`src/rtl/output_port_scheduler.sv`:
```
// Round-robin egress scheduler: streams whole packets from three port buffers onto one byte link.
// Optional CRC checker enabled by defining SCHED_CRC_CHECK_EN.
module output_port_scheduler #(
  parameter int PTR_IN_SZ = 4,
  parameter int UWIDTH    = 8
) (
  input  logic                 clk1,
  input  logic                 rst,
  input  logic                 rempty_port_1,
  input  logic                 rempty_port_2,
  input  logic                 rempty_port_3,
  input  logic [UWIDTH-1:0]    rdata_port_1,
  input  logic [UWIDTH-1:0]    rdata_port_2,
  input  logic [UWIDTH-1:0]    rdata_port_3,
  output logic [PTR_IN_SZ-1:0] raddr_port_1,
  output logic [PTR_IN_SZ-1:0] raddr_port_2,
  output logic [PTR_IN_SZ-1:0] raddr_port_3,
  output logic                 rinc_port_1,
  output logic                 rinc_port_2,
  output logic                 rinc_port_3,
  input  logic                 out_ready_i,
  output logic [UWIDTH-1:0]    pdata_o,
  output logic                 packet_valid_o,
  output logic [1:0]           port_sel_o,
  output logic                 busy_o,
  output logic                 crc_err_o,
  output logic [7:0]           err_cnt_o
);

  typedef enum logic [1:0] {
    IDLE,
    SEND,
    RELEASE
  } state_t;

  state_t               state;
  logic [1:0]           rr_ptr;
  logic [1:0]           pick;
  logic [2:0]           pend;
  logic [PTR_IN_SZ-1:0] idx;
  logic [3:0]           len;
  logic [UWIDTH-1:0]    rdata;
  logic                 xfer;
  logic                 last;
  logic                 sending;

  assign pend = {~rempty_port_3, ~rempty_port_2, ~rempty_port_1};

  // First pending port at or after rr_ptr, wrapping 3 -> 1.
  always_comb begin
    pick = 2'd0;
    case (rr_ptr)
      2'd2: begin
        if (pend[1])      pick = 2'd2;
        else if (pend[2]) pick = 2'd3;
        else if (pend[0]) pick = 2'd1;
      end
      2'd3: begin
        if (pend[2])      pick = 2'd3;
        else if (pend[0]) pick = 2'd1;
        else if (pend[1]) pick = 2'd2;
      end
      default: begin
        if (pend[0])      pick = 2'd1;
        else if (pend[1]) pick = 2'd2;
        else if (pend[2]) pick = 2'd3;
      end
    endcase
  end

  always_comb begin
    rdata = '0;
    case (port_sel_o)
      2'd1:    rdata = rdata_port_1;
      2'd2:    rdata = rdata_port_2;
      2'd3:    rdata = rdata_port_3;
      default: rdata = '0;
    endcase
  end

  assign sending        = (state == SEND);
  assign xfer           = sending && out_ready_i;
  assign last           = (idx >= PTR_IN_SZ'(3)) &&
                          (idx == PTR_IN_SZ'(len - 4'd1));
  assign packet_valid_o = sending;
  assign busy_o         = (state != IDLE);
  assign pdata_o        = sending ? rdata : '0;

  assign raddr_port_1 = (sending && port_sel_o == 2'd1) ? idx : '0;
  assign raddr_port_2 = (sending && port_sel_o == 2'd2) ? idx : '0;
  assign raddr_port_3 = (sending && port_sel_o == 2'd3) ? idx : '0;

  assign rinc_port_1 = (state == RELEASE) && (port_sel_o == 2'd1);
  assign rinc_port_2 = (state == RELEASE) && (port_sel_o == 2'd2);
  assign rinc_port_3 = (state == RELEASE) && (port_sel_o == 2'd3);

  always_ff @(posedge clk1 or negedge rst) begin
    if (!rst) begin
      state      <= IDLE;
      rr_ptr     <= 2'd1;
      idx        <= '0;
      len        <= '0;
      port_sel_o <= '0;
    end else begin
      unique case (state)
        IDLE: begin
          if (pick != 2'd0) begin
            port_sel_o <= pick;
            idx        <= '0;
            state      <= SEND;
          end
        end
        SEND: begin
          if (xfer) begin
            idx <= idx + 1'b1;
            if (idx == PTR_IN_SZ'(2))
              len <= {1'b0, rdata[2:0]} + 4'd4;
            if (last)
              state <= RELEASE;
          end
        end
        RELEASE: begin
          rr_ptr     <= (port_sel_o == 2'd3) ? 2'd1 : port_sel_o + 2'd1;
          port_sel_o <= '0;
          state      <= IDLE;
        end
        default: state <= IDLE;
      endcase
    end
  end

`ifdef SCHED_CRC_CHECK_EN
  logic [UWIDTH-1:0] crc;
  logic              crc_err;
  logic [7:0]        err_cnt;

  // XOR of every byte but the last; the last byte is the CRC itself.
  always_ff @(posedge clk1 or negedge rst) begin
    if (!rst) begin
      crc     <= '0;
      crc_err <= 1'b0;
      err_cnt <= '0;
    end else begin
      crc_err <= 1'b0;
      if (state == IDLE) begin
        crc <= '0;
      end else if (xfer) begin
        if (last) begin
          if (rdata != crc) begin
            crc_err <= 1'b1;
            if (err_cnt != 8'hFF)
              err_cnt <= err_cnt + 8'd1;
          end
        end else begin
          crc <= crc ^ rdata;
        end
      end
    end
  end

  assign crc_err_o = crc_err;
  assign err_cnt_o = err_cnt;
`else
  assign crc_err_o = 1'b0;
  assign err_cnt_o = '0;
`endif

endmodule

```
`config.mk`:
```
export PLATFORM = asap7
export DESIGN_NAME = output_port_scheduler
export DESIGN_NICKNAME = d
export VERILOG_FILES = /design/src/rtl/output_port_scheduler.sv
export SDC_FILE = /design/constraint.sdc
export NUM_CORES = 1
export LEC_CHECK = 0
export BUFFER_PORTS_ARGS = -buffer_cell BUFx4_ASAP7_75t_R
export CAP_MARGIN = 10
export CORE_UTILIZATION = 52
export CORNER = BC
export DETAILED_ROUTE_END_ITERATION = 10
export PLACE_DENSITY = 0.86
export SETUP_SLACK_MARGIN = 10.0
export SYNTH_ARGS = -nofsm -noshare
export SYNTH_HDL_FRONTEND = slang
export SYNTH_SLANG_ARGS = --single-unit
```
`constraint.sdc`:
```
# times in ps, capacitances in fF
create_clock -name clk1 -period 510 [get_ports clk1]
set_input_delay 127.5 -clock clk1 [delete_from_list [all_inputs] [get_ports clk1]]
set_output_delay 127.5 -clock clk1 [all_outputs]
set_load 10 [all_outputs]
```
==> results.json, run 1 <==
{
  "cts_tree": "done",
  "m2_usage": 0.166,
  "final_common_cell": "BUFx4",
  "internal_power_uw": 250,
  "critPathCaptureType": "output port",
  "drive_above_1_share": 0.489,
  "num_rows": 21,
  "grt_pass1_vias": 1584,
  "dieArea_sq_um": 64.0,
  "p_sw_frac": 0.530,
  "placeableCoreArea_sq_um": 33.7,
  "cts_hold_buffers": 0,
  "vias": 1631,
  "postCtsSetupRepairBufs": 0,
  "p_clk_frac": 0.039,
  "rsz0062_at_grt": "no",
  "cts-root-buf": "BUFx2",
  "avgSynthCellArea_sq_um": 0.120,
  "viasPerCell": 6.25,
  "register_area_sq_um": 5.31,
  "mostFrequentLayoutCells": "56 x BUFx4, 23 x AND2x2, 15 x AND3x1, 14 x DFFASRHQNx1, 14 x TIEHIx1",
  "nFillCells": 188,
  "cts_buffers": 3,
  "finalHoldViolations": 0,
  "tns_ps": 0,
  "required_ps": 383,
  "period_needed_ps": 374,
  "gr-max-usage-layer": "M3",
  "first_pass_iters": 3,
  "synthFlopType": "DFFASRHQNx1",
  "p_comb_frac": 0.763,
  "period_share": 0.732,
  "synth_cell_type_count": 34,
  "netlist_area_sq_um": 18.7,
  "htree_levels": 1,
  "finalWirelength_um": 460,
  "drtAntennaViolNets": 0,
  "hpwl_um": 383,
  "drtIter0Drc": 21,
  "postSynthCellCount": 156,
  "power_density_nw_per_um2": 21000,
  "worst_slew_pin_slew_ps": 67.0,
  "gp_congestion": 0.513,
  "seqPwrFrac": 0.198,
  "port_buffers": 56,
  "synth_seq_cells": 14,
  "post_drt_wl_per_cell_um": 1.76,
  "synth_seq_area_share": 0.283,
  "yosysWarnings": 1,
  "total_leakage_power_uw": 0.0147,
  "maxCapViolCount": 0,
  "dieWidth_um": 8.00,
  "multi_input_area_sq_um": 11.0,
  "numClockSinks": 14,
  "status": "finished clean",
  "die_y_um": 8.00,
  "grtUsagem3": 0.184,
  "track_usage": 0.0869,
  "asyncSetResetFlopFracSynth": 1.00,
  "maxSlewHeadroom": 0.791,
  "io_pins": 66,
  "dpl-instance-area_sq_um": 25.1,
  "cts_max_path_buffers": 2,
  "drc_errors": 0,
  "finalNetCount": 251,
  "cp_max_fo": 17,
  "worstHoldPathType": "reg -> reg",
  "worstPathArrival_ps": 246,
  "clk_pin_slew_ps": 18,
  "overflow": 0,
  "final_max_slew_viol_count": 0,
  "diodes": 0,
  "insertion_delay_ps": 30,
  "crit_type": "reg -> out",
  "area_growth_syn_to_layout_pct": 34.9,
  "finalSetupViolations": 0,
  "switchingPower_uw": 282,
  "clock_skew_ps": 1.80,
  "crit_path_start_kind": "flip-flop",
  "grt_max_degree": 18,
  "stdcell_area_sq_um": 25.3,
  "grt_pass1_wl_um": 736,
  "initial_core_util": 0.556,
  "cts.repair.resized": 0,
  "grt_use_m4": 0.0371,
  "fmax_ghz": 2.68,
  "ir_drop_v": 0.00669
}
-- cell families (layout without fill, tap and decap cells) --
logic type                Yosys count  count (layout)  share of synthesized area
AOI/OAI and AO/OA                  39              39                      0.239
xor gates and xnor gates            4               4                     0.0342
buffers and inverters              34              76                      0.126
DFF                                14              14                      0.283
other                               2              23                    0.00467
and+or+nand+nor                    63              63                      0.313
-- layer usage --
metal  vias to the layer above  wire length, um  share of wire
M7                           -                0              0
M6                           0                0              0
M5                           0               37          0.080
M4                          49               50           0.11
M3                         130              227           0.49
M2                         825              145           0.32
M1                         627                -              -
-- worst paths after layout --
kind | slack [ps] | endpoint | start | depth (start not counted)
setup / recovery | 136 | pdata_o[6] | state[0]$_DFFE_PN0P_ | 5
hold / removal | 42 | len[3]$_DFFE_PN0P_ | len[3]$_DFFE_PN0P_ | 1
setup reg to reg | 309 | state[1]$_DFFE_PN0P_ | idx[2]$_DFFE_PN0P_ | 5
hold reg to reg | 42 | len[3]$_DFFE_PN0P_ | len[3]$_DFFE_PN0P_ | 1
max in group asynchronous | 391 | rr_ptr[0]$_DFFE_PN1P_ | rst | 1
min in group asynchronous | 98 | idx[3]$_DFFE_PN0P_ | rst | 1
-- power groups by stage --
stage          logic, uW  registers, uW  clock network [uW]
2_1_floorplan        346           90.2                   0
3_3_place_gp         402            106                   0
3_5_place_dp         405            107                   0
4_1_cts              406            105                20.7
5_1_grt              416            108                22.0
6_report             406            106                20.8
-- area by class of cell --
cell class                 instances  share of cell area
inverter                          17              0.0329
tie                               23              0.0398
tap                               42              0.0484
multi-input combinational        106               0.434
timing repair buffer              56               0.226
clock buffer                       3             0.00865
sequential                        14               0.210
-- synthesized netlist by cell type, drive strengths merged (2+ instances only) --
cell,n,area [sq um]
AND2,23,2.01
AND3,16,1.41
AO21,11,0.977
AO22,7,0.919
AO222,3,0.525
AOI21,5,0.583
BUF,17,1.53
DFFASRHQN,14,5.31
INV,17,0.831
NAND2,6,0.525
NOR2,6,0.525
OA21,5,0.510
OA211,3,0.350
OAI21,3,0.350
OR2,3,0.262
OR3,4,0.350
XNOR2,2,0.321
XOR2,2,0.321
-- critical path, cell delays in order, from the launching register on --
cell and delay [ps]:
DFFASRHQNx1 65, INVx1 27, AND2x2 38, AND2x2 25
AO222x2 29, BUFx4 26
-- flip-flops by register name, summed over array words and instances, names as in the netlist --
register	flops
state	2
len	4
port_sel_o	2
idx	4
rr_ptr	2
-- metrics by stage --
stage	worst slack, ps	cells	utilization	total power (uW)	hold WS, ps
after floorplan	180	177	-	437	39.5
after global placement	149	258	0.744	508	40.9
after detailed placement	148	258	0.744	511	41.7
after CTS	141	261	0.751	532	41.8
after global routing	131	261	0.751	546	43.3
final	136	261	0.751	532	41.6
Power figures use the tool's default switching activity.
==> run 2: changes to the inputs <==
--- a/config.mk
+++ b/config.mk
@@ -5,12 +5,13 @@
 export SDC_FILE = /design/constraint.sdc
 export NUM_CORES = 1
 export LEC_CHECK = 0
+export ABC_AREA = 1
 export BUFFER_PORTS_ARGS = -buffer_cell BUFx4_ASAP7_75t_R
 export CAP_MARGIN = 10
-export CORE_UTILIZATION = 52
+export CORE_UTILIZATION = 45
 export CORNER = BC
 export DETAILED_ROUTE_END_ITERATION = 10
-export PLACE_DENSITY = 0.86
+export PLACE_DENSITY = 0.78
 export SETUP_SLACK_MARGIN = 10.0
 export SYNTH_ARGS = -nofsm -noshare
 export SYNTH_HDL_FRONTEND = slang
==> constraint.sdc (replaced) <==
# times in ps, capacitances in fF
create_clock -name clk1 -period 304 [get_ports clk1]
set_input_delay 76 -clock clk1 [delete_from_list [all_inputs] [get_ports clk1]]
set_output_delay 76 -clock clk1 [all_outputs]
set_load 10 [all_outputs]
==> results.json, run 2 <==
{
  "mostFrequentLayoutCells": "56 x BUFx4, 19 x NOR2x1, 17 x AND3x1, 14 x DFFASRHQNx1, 14 x TIEHIx1",
  "worstPathArrival_ps": 207,
  "cp_max_fo": 13,
  "reg2reg_slack_ps": 109,
  "maxSlewHeadroom": 0.823,
  "clock_skew_ps": 1.97,
  "cts_buffers": 3,
  "finalHoldViolations": 0,
  "cp_cell_sequence": "NOR2x2, AO22x1, AO21x1, AND2x2, BUFx4",
  "synth_cell_type_count": 31,
  "postSynthCellCount": 168,
  "period_share": 0.931,
  "cts_hold_buffers": 0,
  "holdPathEnd": "rr_ptr[1]$_DFFE_PN0P_",
  "status": "finished clean",
  "placeableCoreArea_sq_um": 43.4,
  "multi_input_area_sq_um": 12.5,
  "yosysTopAreaCellShare": 0.259,
  "cts_tree": "done",
  "fmax_ghz": 3.53,
  "critical-path-top-delay-family": "flip-flops",
  "synthFlopType": "DFFASRHQNx1",
  "area_growth_syn_to_layout_pct": 35.8,
  "initial_core_util": 0.472,
  "register_area_sq_um": 5.31,
  "post_drt_wl_per_cell_um": 1.57,
  "dieWidth_um": 8.75,
  "power_density_nw_per_um2": 28000,
  "final_max_slew_viol_count": 0,
  "avgSynthCellArea_sq_um": 0.122,
  "cts_max_path_buffers": 2,
  "ys_top_cells_by_area": "DFFASRHQNx1 26%, NOR2x1 9.0%, AND3x1 7.3%, AOI21x1 5.7%, OAI21x1 5.7%",
  "whs_ps": 44.3,
  "asyncSetResetFlopFracSynth": 1.00,
  "synth_common_cells": "21 x NOR2x1, 17 x AND3x1, 14 x DFFASRHQNx1",
  "ir_drop_v": 0.00510,
  "synth_seq_area_share": 0.259,
  "yosysWarnings": 1,
  "r2r-start": "state[0]$_DFFE_PN0P_",
  "drtIter0Drc": 31,
  "cp_slowest_cell": "DFFASRHQNx1",
  "drtAntennaViolNets": 0,
  "clk_pin_slew_ps": 20,
  "die_y_um": 8.75,
  "cpPeakStageDelay_ps": 61,
  "rsz0062_at_grt": "no",
  "finalWirelength_um": 444,
  "dieArea_sq_um": 76.5,
  "grt_max_degree": 22,
  "num_rows": 24,
  "insertion_delay_ps": 32,
  "port_buffers": 56,
  "nFillCells": 270,
  "crit_path_start_kind": "flip-flop",
  "drc_errors": 0,
  "vias": 1661,
  "drive_above_1_share": 0.426,
  "reg2reg_to": "len[3]$_DFFE_PN0P_",
  "worst_slew_pin_slew_ps": 56.6,
  "hold_depth": 1,
  "reg_top3": "idx (4), len (4)",
  "htree_levels": 1,
  "maxCapViolCount": 0,
  "grt_pass1_vias": 1593,
  "gp_congestion": 0.534,
  "diodes": 0,
  "netlist_area_sq_um": 20.5,
  "finalSetupViolations": 0,
  "track_usage": 0.0744,
  "tns_ps": 0,
  "yosysMostFrequentCell": "NOR2x1",
  "worstHoldPathType": "reg -> reg",
  "crit_type": "reg -> out",
  "reg2reg_depth": 5,
  "first_pass_iters": 2,
  "required_ps": 228,
  "hpwl_um": 372,
  "cts-root-buf": "BUFx2",
  "numClockSinks": 14,
  "overflow": 0,
  "postLayoutCoreUtil": 0.641,
  "total_leakage_power_uw": 0.0159,
  "viasPerCell": 5.87,
  "cp.buffers_inverters": 1,
  "synth.largest_area_cell": "DFFASRHQNx1",
  "grt_pass1_wl_um": 730,
  "synth_seq_cells": 14,
  "finalNetCount": 266,
  "final_common_cell": "BUFx4",
  "hp-start": "rr_ptr[1]$_DFFE_PN0P_",
  "critPathCaptureType": "output port",
  "io_pins": 66,
  "period_needed_ps": 283
}
run 2: cell count changes after synthesis, sizes merged, moves of 5 or more:
cell	delta
AOI21	+5
NAND3	+5
NOR2	+17
AND2	-9
AO21	-7
OAI21	+7
run 2: through the flow:
step | setup WS, ps | instance area, sq um | power (uW) | std cells
2_1_floorplan | 51.4 | 21.4 | 638 | 189
3_3_place_gp | 48.3 | 27.1 | 712 | 276
3_5_place_dp | 46.6 | 27.1 | 714 | 276
4_1_cts | 12.1 | 27.5 | 767 | 280
5_1_grt | 16.0 | 27.8 | 806 | 283
6_report | 21.1 | 27.8 | 780 | 283
run 2: how the worst max path moves through the flow:
| stage | slack [ps] | start | to | depth (start not counted) |
|---|---|---|---|---|
| 2_1_floorplan | 51 | port_sel_o[0]$_DFFE_PN0P_ | pdata_o[0] | 5 |
| 3_3_place_gp | 48 | port_sel_o[1]$_DFFE_PN0P_ | pdata_o[3] | 5 |
| 3_5_place_dp | 47 | port_sel_o[1]$_DFFE_PN0P_ | pdata_o[3] | 5 |
| 4_1_cts | 12 | port_sel_o[1]$_DFFE_PN0P_ | pdata_o[0] | 5 |
| 5_1_grt | 16 | port_sel_o[1]$_DFFE_PN0P_ | pdata_o[5] | 5 |
| 6_report | 21 | port_sel_o[1]$_DFFE_PN0P_ | pdata_o[3] | 5 |
run 2: kinds of logic after synthesis:
group / synth area share
other cells: 0.00427
flops: 0.259
xor+xnor: 0.0398
compound gates: 0.233
buf+inv: 0.131
simple gates: 0.334
run 2: report_power, final:
part	switching [uW]	internal, uW	leakage (uW)
registers	55.6	109	0.00161
logic	352	211	0.0140
clock network	23.7	28.1	0.000283
run 2: final cells by class:
| cell class | count | area share |
|---|---|---|
| tie cells | 23 | 0.0361 |
| well taps | 48 | 0.0503 |
| inverters | 20 | 0.0372 |
| clock buffers | 4 | 0.0141 |
| multi-input cells | 113 | 0.450 |
| flip-flops and latches | 14 | 0.191 |
| repair buffers | 61 | 0.221 |
run 2: worst reg2reg max path, stage delays in order, from the launching register on:
cell	delay (ps)
DFFASRHQNx1	61
NOR2x2	23
BUFx3	30
AND3x4	36
NAND2x1	16
OA21x2	18
run 2: layer usage:
layer | vias up | routed length [um] | global-route usage
M1 | 651 | - | -
M2 | 860 | 153 | 0.150
M3 | 120 | 192 | 0.129
M4 | 30 | 76 | 0.0584
M5 | 0 | 21 | 0.0325
M6 | 0 | 0 | 0
M7 | - | 0 | 0
run 2: timing repair:
item / 4_1_cts / 5_1_grt
gates resized for setup: 1 / 1
setup endpoints to repair: 2 / 5
gates cloned: 0 / 0
setup buffers: 0 / 3
